### src/rtl/fetch_unit.sv
// rtl/fetch_unit.sv - instruction fetch / program-counter stage
//
// Purpose:
//   Holds the 10-bit PC and reads 9-bit instructions from a synchronous ROM.
//   Each instruction is presented to decode for at least one cycle. When the
//   stage leaves DECODE it computes the next PC from the branch code, the
//   4-bit offset and the register-file target p_target.
//   Optional macro FETCH_PERF_EN adds the cycle_count/instr_count counters.
//
// Ports:
//   clk, rst_n            clock, asynchronous active-low reset
//   start                 begin execution at RESET_PC (IDLE/HALTED only)
//   stall                 freeze the stage while in DECODE
//   branch, instr_o       branch code and offset from decode
//   br_zero, p_target     zero flag and absolute target from the register file
//   imem_addr, imem_data  ROM address and ROM data (one-cycle read latency)
//   instr, instr_valid    instruction presented to decode
//   pc                    address of instr
//   done                  HALT_OP has executed
//   cycle_count           (FETCH_PERF_EN) cycles spent in FETCH/DECODE
//   instr_count           (FETCH_PERF_EN) instructions retired
module fetch_unit #(
   parameter logic [9:0] RESET_PC = 10'h000,
   parameter logic [8:0] HALT_OP  = 9'h1FF
) (
   input  logic        clk,
   input  logic        rst_n,
   input  logic        start,
   input  logic        stall,
   input  logic [2:0]  branch,
   input  logic [3:0]  instr_o,
   input  logic        br_zero,
   input  logic [9:0]  p_target,
   output logic [9:0]  imem_addr,
   input  logic [8:0]  imem_data,
   output logic [8:0]  instr,
   output logic        instr_valid,
   output logic [9:0]  pc,
   output logic        done
`ifdef FETCH_PERF_EN
   ,
   output logic [15:0] cycle_count,
   output logic [15:0] instr_count
`endif
);

   typedef enum logic [1:0] {
      IDLE   = 2'd0,
      FETCH  = 2'd1,
      DECODE = 2'd2,
      HALTED = 2'd3
   } state_t;

   state_t      state_q, state_d;
   logic [9:0]  pc_d;
   logic [8:0]  instr_d;
   logic        valid_d;
   logic        done_d;
   logic [9:0]  pc_inc;
   logic [9:0]  next_pc;

   // Branch target computation; all arithmetic wraps modulo 1024.
   always_comb begin
      pc_inc  = pc + 10'd1;
      next_pc = pc_inc;
      case (branch)
         3'd4:    next_pc = pc + {6'd0, instr_o} + 10'd1;
         3'd5:    next_pc = pc - {6'd0, instr_o} - 10'd1;
         3'd6:    next_pc = br_zero  ? p_target : pc_inc;
         3'd7:    next_pc = !br_zero ? p_target : pc_inc;
         default: next_pc = pc_inc;
      endcase
   end

   // Next-state and output logic.
   // The ROM registers its address, so the address of the next instruction
   // is driven in the cycle that enters FETCH. The ROM output is then ready
   // during FETCH, and FETCH stays one cycle long. While in FETCH,
   // imem_addr equals pc.
   always_comb begin
      state_d   = state_q;
      pc_d      = pc;
      instr_d   = instr;
      valid_d   = instr_valid;
      done_d    = done;
      imem_addr = pc;
      case (state_q)
         IDLE: begin
            if (start) begin
               pc_d      = RESET_PC;
               imem_addr = RESET_PC;
               state_d   = FETCH;
            end
         end
         FETCH: begin
            instr_d = imem_data;
            valid_d = 1'b1;
            state_d = DECODE;
         end
         DECODE: begin
            if (!stall) begin
               valid_d = 1'b0;
               if (instr == HALT_OP) begin
                  done_d  = 1'b1;
                  state_d = HALTED;
               end else begin
                  pc_d      = next_pc;
                  imem_addr = next_pc;
                  state_d   = FETCH;
               end
            end
         end
         HALTED: begin
            if (start) begin
               done_d    = 1'b0;
               pc_d      = RESET_PC;
               imem_addr = RESET_PC;
               state_d   = FETCH;
            end
         end
         default: begin
            state_d = IDLE;
         end
      endcase
   end

   always_ff @(posedge clk or negedge rst_n) begin
      if (!rst_n) begin
         state_q     <= IDLE;
         pc          <= RESET_PC;
         instr       <= 9'd0;
         instr_valid <= 1'b0;
         done        <= 1'b0;
      end else begin
         state_q     <= state_d;
         pc          <= pc_d;
         instr       <= instr_d;
         instr_valid <= valid_d;
         done        <= done_d;
      end
   end

`ifdef FETCH_PERF_EN
   logic launch;
   logic active;
   logic retire;

   assign launch = start && ((state_q == IDLE) || (state_q == HALTED));
   assign active = (state_q == FETCH) || (state_q == DECODE);
   assign retire = (state_q == DECODE) && !stall;

   // Both counters saturate rather than wrap.
   always_ff @(posedge clk or negedge rst_n) begin
      if (!rst_n) begin
         cycle_count <= 16'd0;
         instr_count <= 16'd0;
      end else if (launch) begin
         cycle_count <= 16'd0;
         instr_count <= 16'd0;
      end else begin
         if (active && (cycle_count != 16'hFFFF))
            cycle_count <= cycle_count + 16'd1;
         if (retire && (instr_count != 16'hFFFF))
            instr_count <= instr_count + 16'd1;
      end
   end
`endif

endmodule

### config.mk
export PLATFORM = ihp-sg13g2
export DESIGN_NAME = fetch_unit
export DESIGN_NICKNAME = d
export VERILOG_FILES = /design/src/rtl/fetch_unit.sv
export SDC_FILE = /design/constraint.sdc
export NUM_CORES = 1
export LEC_CHECK = 0
export ABC_AREA = 1
export CORE_MARGIN = 25
export CORE_UTILIZATION = 56
export DETAILED_ROUTE_END_ITERATION = 16
export DONT_BUFFER_PORTS = 1
export PLACE_DENSITY = 0.69
export REMOVE_ABC_BUFFERS = 1
export SETUP_SLACK_MARGIN = 0.3
export SLEW_MARGIN = 30
export SYNTH_ARGS = -nofsm -noshare
export SYNTH_HDL_FRONTEND = slang
export SYNTH_SLANG_ARGS = --single-unit
### constraint.sdc
create_clock -name clk -period 1.93 [get_ports clk]
set_input_delay 0.0965 -clock clk [delete_from_list [all_inputs] [get_ports clk]]
set_output_delay 0.0965 -clock clk [all_outputs]
set_load 0.02 [all_outputs]
==> results of run 1 <==
-- worst reg2reg max path, stage delays in order (launching register included) --
cell and delay [ns]:
dfrbpq_2 0.24, xor2_1 0.18, nand2_2 0.08, nand3_1 0.07, nand3_1 0.13, nand2_2 0.06, nand3_1 0.17, nor2b_2 0.12
nand3_1 0.10, nand2_1 0.06, nand2_2 0.06, nand3_1 0.07, nand2_2 0.06, nand2_2 0.05, buf_1 0.07, buf_1 0.06
buf_1 0.07, buf_1 0.06
-- how the worst min path moves through the flow --
| stage | from | end | slack (ns) | cells after the start |
|---|---|---|---|---|
| detailed placement | rst_n | instr[2]$_DFFE_PN0P_ | 0.21 | 0 |
| global placement | rst_n | instr[5]$_DFFE_PN0P_ | 0.21 | 0 |
| global route | rst_n | instr_valid$_DFFE_PN0P_ | -0.003 | 0 |
| floorplan | rst_n | done$_DFFE_PN0P_ | 0.19 | 0 |
| finish | rst_n | state_q[0]$_DFFE_PN0P_ | 0.004 | 0 |
| CTS | rst_n | instr[2]$_DFFE_PN0P_ | 0.006 | 0 |
-- metal layers --
| metal | vias to the layer above | wire (µm) | global-route usage (%) |
|---|---|---|---|
| Metal1 | 1053 | - | - |
| Metal2 | 933 | 4770 | 19.7 |
| Metal3 | 93 | 3590 | 11.1 |
| Metal4 | 0 | 576 | 0.765 |
| Metal5 | - | 0 | 0 |
-- synth_stat cells (all sizes together) --
cell,number,share of area [%]
nand2,60,14
a21oi,18,5.1
xnor2,5,2.3
a221oi,4,1.8
mux2,9,5.1
nand3,22,6.2
xor2,2,0.90
and3,1,0.39
nand3b,3,1.2
nand4,3,1.0
o21ai,18,5.1
a21o,2,0.79
dfrbpq,23,35
nor3,7,2.4
nor2b,2,0.68
inv,39,6.7
and2,2,0.56
nand2b,7,2.0
buf,3,0.68
nor2,21,5.1
a22oi,9,3.0
-- final cells by class --
class                      instances  share of cell area (%)
sequential                        23                    28.4
clock buffer                       5                    1.80
clock inverter                     1                   0.135
inverter                          39                    5.48
multi-input combinational        195                    47.9
timing repair buffer              80                    16.3
-- kinds of logic after synthesis --
group	share of synthesized area, %
buffers and inverters	7.33
and+or+nand+nor	33.6
DFF	35.0
xor gates and xnor gates	3.16
muxes	5.08
AOI/OAI and AO/OA	15.8
-- state kept, by name (all words and copies together) (netlist names) --
signal and count:
pc 10, instr 9, instr_valid 1, state_q 2, done 1
-- repair_timing --
action,4_1_cts,5_1_grt
setup buffers,48,13
hold buffers,0,2
pin swaps,17,23
endpoints found under the setup margin,10,13
gates resized for setup,29,27
endpoints found under the hold margin,0,4
-- power by group --
part,internal [mW],switching (mW)
registers,0.951,0.248
logic,0.463,0.567
clock network,0.0969,0.0959
total,1.51,0.911
-- metrics by stage --
step                power [mW]  setup slack [ns]  utilization, %  cells
finish                    2.42             0.112            75.2    343
global placement          1.95             0.212            61.7    274
CTS                       2.29             0.231            71.3    328
global route              2.59           -0.0257            75.2    343
detailed placement        1.96             0.142            61.7    274
floorplan                 1.73             0.366               -    257
==> metrics, run 1 <==
Critical Path, Cell by Cell=xor2_1 > nand2_2 > nand3_1 > nand3_1 > nand2_2 > nand3_1 > nor2b_2 > nand3_1 > nand2_1 > nand2_2 > nand3_1 > nand2_2 > nand2_2 > buf_1 > buf_1 > buf_1 > buf_1; # DRC=0; Vias=2079; shortest period the worst path allows=1.82 ns; PwrDens=599 nW/µm²; max_cap viols=0; maximum level of the CTS H-tree=2; DR vias/cell=6.06; Core Footprint=5380 µm²; Area after DPL=3320 µm²; Fmax=550 MHz; Clock Latency Late Sink=0.19 ns; Fill cells=266; Antenna diodes=0; RePlAce Congestion=0.498; Max Slew Vio Count=0; drt first pass iters=4; mapped cell area=3220 µm²; Worst setup endpoint=pc[9]$_DFF_PN0_; Crit Path Category=flop to flop; delay-heaviest family, CP=simple AND/OR/NAND/NOR gates; most frequent cells in the layout=60 x buf_1, 42 x nand2_1, 35 x inv_1; Die Area=15800 µm²; vias in the first global route=1976; largest net degree at the start of global routing=24; library cells used by synthesis=26; CTS clk-pin slew, worst paths=0.04 ns; crit path launch type=flop; Seq/Total Area, Yosys=35.0%; Post-DP HPWL=6.28 mm; RSZ-0062 raised after global routing=yes; first-pass GRT wire length=13.3 mm; Setup TNS Final=0 ns; Hold Crit Class=primary input to asynchronous set/reset pin; length in cells of the worst reg-to-reg path=17; FF+latch area=1150 µm²; cell area after layout=4040 µm²; CTS tree=built; Synth Instances=260; Slew @ Worst Pin=0.345 ns; clk sinks=23; IO Count=62; Initial Util=59.8%; CP bufs+invs=4; R2R Setup Slk=0.11 ns; Levels on crit path=17; DRT iter0 DRCs=198; peak supply drop=5.41 mV; Post-DRT Antenna Nets=0; clock tree buffer depth=2; max-fanout violation count=0; final WL=8.93 mm; gr ovfl total=0; period utilization=94.2%; reg-to-reg startpoint=pc[1]$_DFF_PN0_; status=complete, no violations; Fin. Hold Viols=0; Placement Rows=19; synth warn=1; Synth-to-Final Area Change=25.7%; root buffer selected by CTS=buf_4; Worst Hold Slack=0.00377 ns; static leakage=105 nW; Slew headroom=86.2%; port bufs=0; die span in x=126 µm; Overall Global Routing Usage=7.61%; Seq cells post-synth=23; # setup viols final=0; antenna violations before repair=0; Critical Path Slowest Stage Cell=dfrbpq_2; CP startpoint=pc[1]$_DFF_PN0_; RR Endpoint=pc[9]$_DFF_PN0_; syn_area_per_cell=12.4 µm²; TritonCTS buffer count=5; worst-path maximum fanout=7; Well Taps=0; max incr delay on CP=0.24 ns; worst endpoint required time=2.01 ns; share of cells above drive strength 1=20.7%; commonest non-fill, non-tap cell in the layout=buf_1; area of the multi-input gates=1940 µm²; critical path capture point type=flop; worst path arrival time=1.90 ns; Avg WL per Cell=26.0 µm; nets=375; Clock Skew=0.00190 ns; Die Ht=126 µm
(Power assumes the default switching activity.)
==> run 2: changes to the inputs <==
- REMOVE_ABC_BUFFERS: 1 -> default
==> run 2 against run 1 <==
- the flow now finishes with violations (max-fanout violations)
- clock power grew 7%
- power is 1.4% lower
- global-route usage is 0.11 points lower
- critical endpoint is now imem_addr[2]
- clock skew grew 0.0068 ns
==> metrics, run 2 (synthesized netlist as in run 1, its figures left out) <==
delay-heaviest family, CP=buffers and inverters; antenna violations before repair=0; static leakage=110 nW; Levels on crit path=16; root buffer selected by CTS=buf_4; Fmax=579 MHz; maximum level of the CTS H-tree=2; drt first pass iters=4; final setup margin=0.202 ns; hold worst-path end=instr[4]$_DFFE_PN0P_; Fin. Hold Viols=0; IO Count=62; Setup TNS Final=0 ns; shortest period the worst path allows=1.73 ns; Die Area=15800 µm²; TritonCTS buffer count=5; max incr delay on CP=0.26 ns; Synth-to-Final Area Change=24.4%; CP bufs+invs=9; Overall Global Routing Usage=7.50%; Post-DRT Antenna Nets=0; clk sinks=23; number of flip-flops under the largest register name=10; GRT Max-Usage Layer=Metal2; first-pass GRT wire length=13.2 mm; Critical Path Slowest Stage Cell=dfrbpq_2; status=finished, violations left; Worst Hold Slack=0.0305 ns; commonest non-fill, non-tap cell in the layout=buf_1; DR vias/cell=5.98; Avg WL per Cell=26.0 µm; Post-DP HPWL=6.21 mm; # DRC=0; most frequent cells in the layout=55 x buf_1, 43 x nand2_1, 35 x inv_1; Max Slew Vio Count=0; source of the worst hold timing path=imem_data[4]; peak supply drop=6.69 mV; nets=366; Metal4 Use GR=0.353%; port bufs=0; Placement Rows=19; dpl ws=0.184 ns; syn nets=291; worst endpoint required time=1.83 ns; Most common cell on crit path=buf_1; Most flops, register=pc; Die Ht=126 µm; share of cells above drive strength 1=19.8%; crit path launch type=flop; Core Footprint=5380 µm²; Clock Skew=0.00867 ns; final WL=8.69 mm; cell area after layout=4000 µm²; Clock Latency Late Sink=0.19 ns; CTS tree=built; Pwr Total=2.39 mW; PwrDens=596 nW/µm²; period utilization=89.5%; Critical Path, Cell by Cell=nor2_2 > inv_2 > nand2_2 > buf_1 > buf_1 > buf_1 > buf_1 > buf_1 > buf_1 > buf_2 > a21oi_1 > nand3b_1 > nand3_1 > nand2_1 > o21ai_1 > buf_2; Top Registers=pc (10), instr (9), state_q (2); die span in x=126 µm; Slew headroom=88.6%; cell depth of the worst hold path=1; Hold Crit Class=primary input to flop; Slew @ Worst Pin=0.285 ns; length in cells of the worst reg-to-reg path=12; critical path capture point type=primary output; CTS clk-pin slew, worst paths=0.05 ns; DRT iter0 DRCs=175; Vias=1998; reg-to-reg startpoint=pc[1]$_DFF_PN0_; max-fanout violation count=1; Well Taps=0; worst-path maximum fanout=6; RR Endpoint=pc[1]$_DFF_PN0_; max_cap viols=0; Antenna diodes=0; GR Metal3 Demand/Resource=11.5%; # setup viols final=0; Initial Util=59.8%; Metal2 Use GR=19.1%; RePlAce Congestion=0.499; vias in the first global route=1966; RSZ-0062 raised after global routing=yes; worst path arrival time=1.63 ns; gr ovfl total=0; violated checks=max-fanout violations; R2R Setup Slk=0.44 ns; largest net degree at the start of global routing=24; Area after DPL=3330 µm²; Crit Path Category=flop to primary output; clock tree buffer depth=2
run 2: area by class of cell:
cell class                      instances  area, µm²
Fill cell                             252       1380
Timing Repair Buffer                   71        610
Multi-Input combinational cell        195       1950
Sequential cell                        23       1140
Inverter                               39        221
Clock inverter                          1       5.44
Clock buffer                            5       72.6
run 2: layer usage:
layer | routed length (µm) | up-vias
Metal1 | - | 1034
Metal2 | 4480 | 889
Metal3 | 3660 | 75
Metal4 | 544 | 0
Metal5 | 0 | -
run 2: power by group:
group,switching [mW],total [mW],internal (mW)
Sequential,0.240,1.18,0.945
Clock,0.109,0.206,0.0973
Combinational,0.560,0.997,0.437
run 2: worst max-delay path by stage:
| stage | startpoint | to | slack [ns] |
|---|---|---|---|
| 6_report | pc[2]$_DFF_PN0_ | imem_addr[2] | 0.20 |
| 5_1_grt | pc[0]$_DFF_PN0_ | imem_addr[3] | 0.01 |
| 4_1_cts | pc[0]$_DFF_PN0_ | imem_addr[7] | 0.22 |
| 3_5_place_dp | pc[0]$_DFF_PN0_ | imem_addr[9] | 0.18 |
| 3_3_place_gp | pc[0]$_DFF_PN0_ | imem_addr[9] | 0.19 |
| 2_1_floorplan | pc[1]$_DFF_PN0_ | pc[8]$_DFF_PN0_ | 0.37 |
run 2: repair_timing:
action,4_1_cts,5_1_grt
endpoints found under the hold margin,0,6
setup endpoints to repair,10,13
hold buffers,0,3
pin swaps,17,20
setup buffers,40,10
resized for setup,35,17
run 2: through the flow:
step	util, %	std cells
after floorplan	-	260
after global placement	61.8	275
after detailed placement	61.8	275
after CTS	70.7	321
after global routing	74.4	334
final	74.4	334
run 2: worst reg2reg max path, stage delays in order, from the launching register on:
cell	delay, ns
dfrbpq_2	0.23
xor2_1	0.15
buf_1	0.09
buf_1	0.06
buf_1	0.06
buf_1	0.07
buf_1	0.06
buf_1	0.10
xor2_1	0.15
a22oi_1	0.10
nand4_1	0.06
a22oi_1	0.07
a21oi_2	0.15
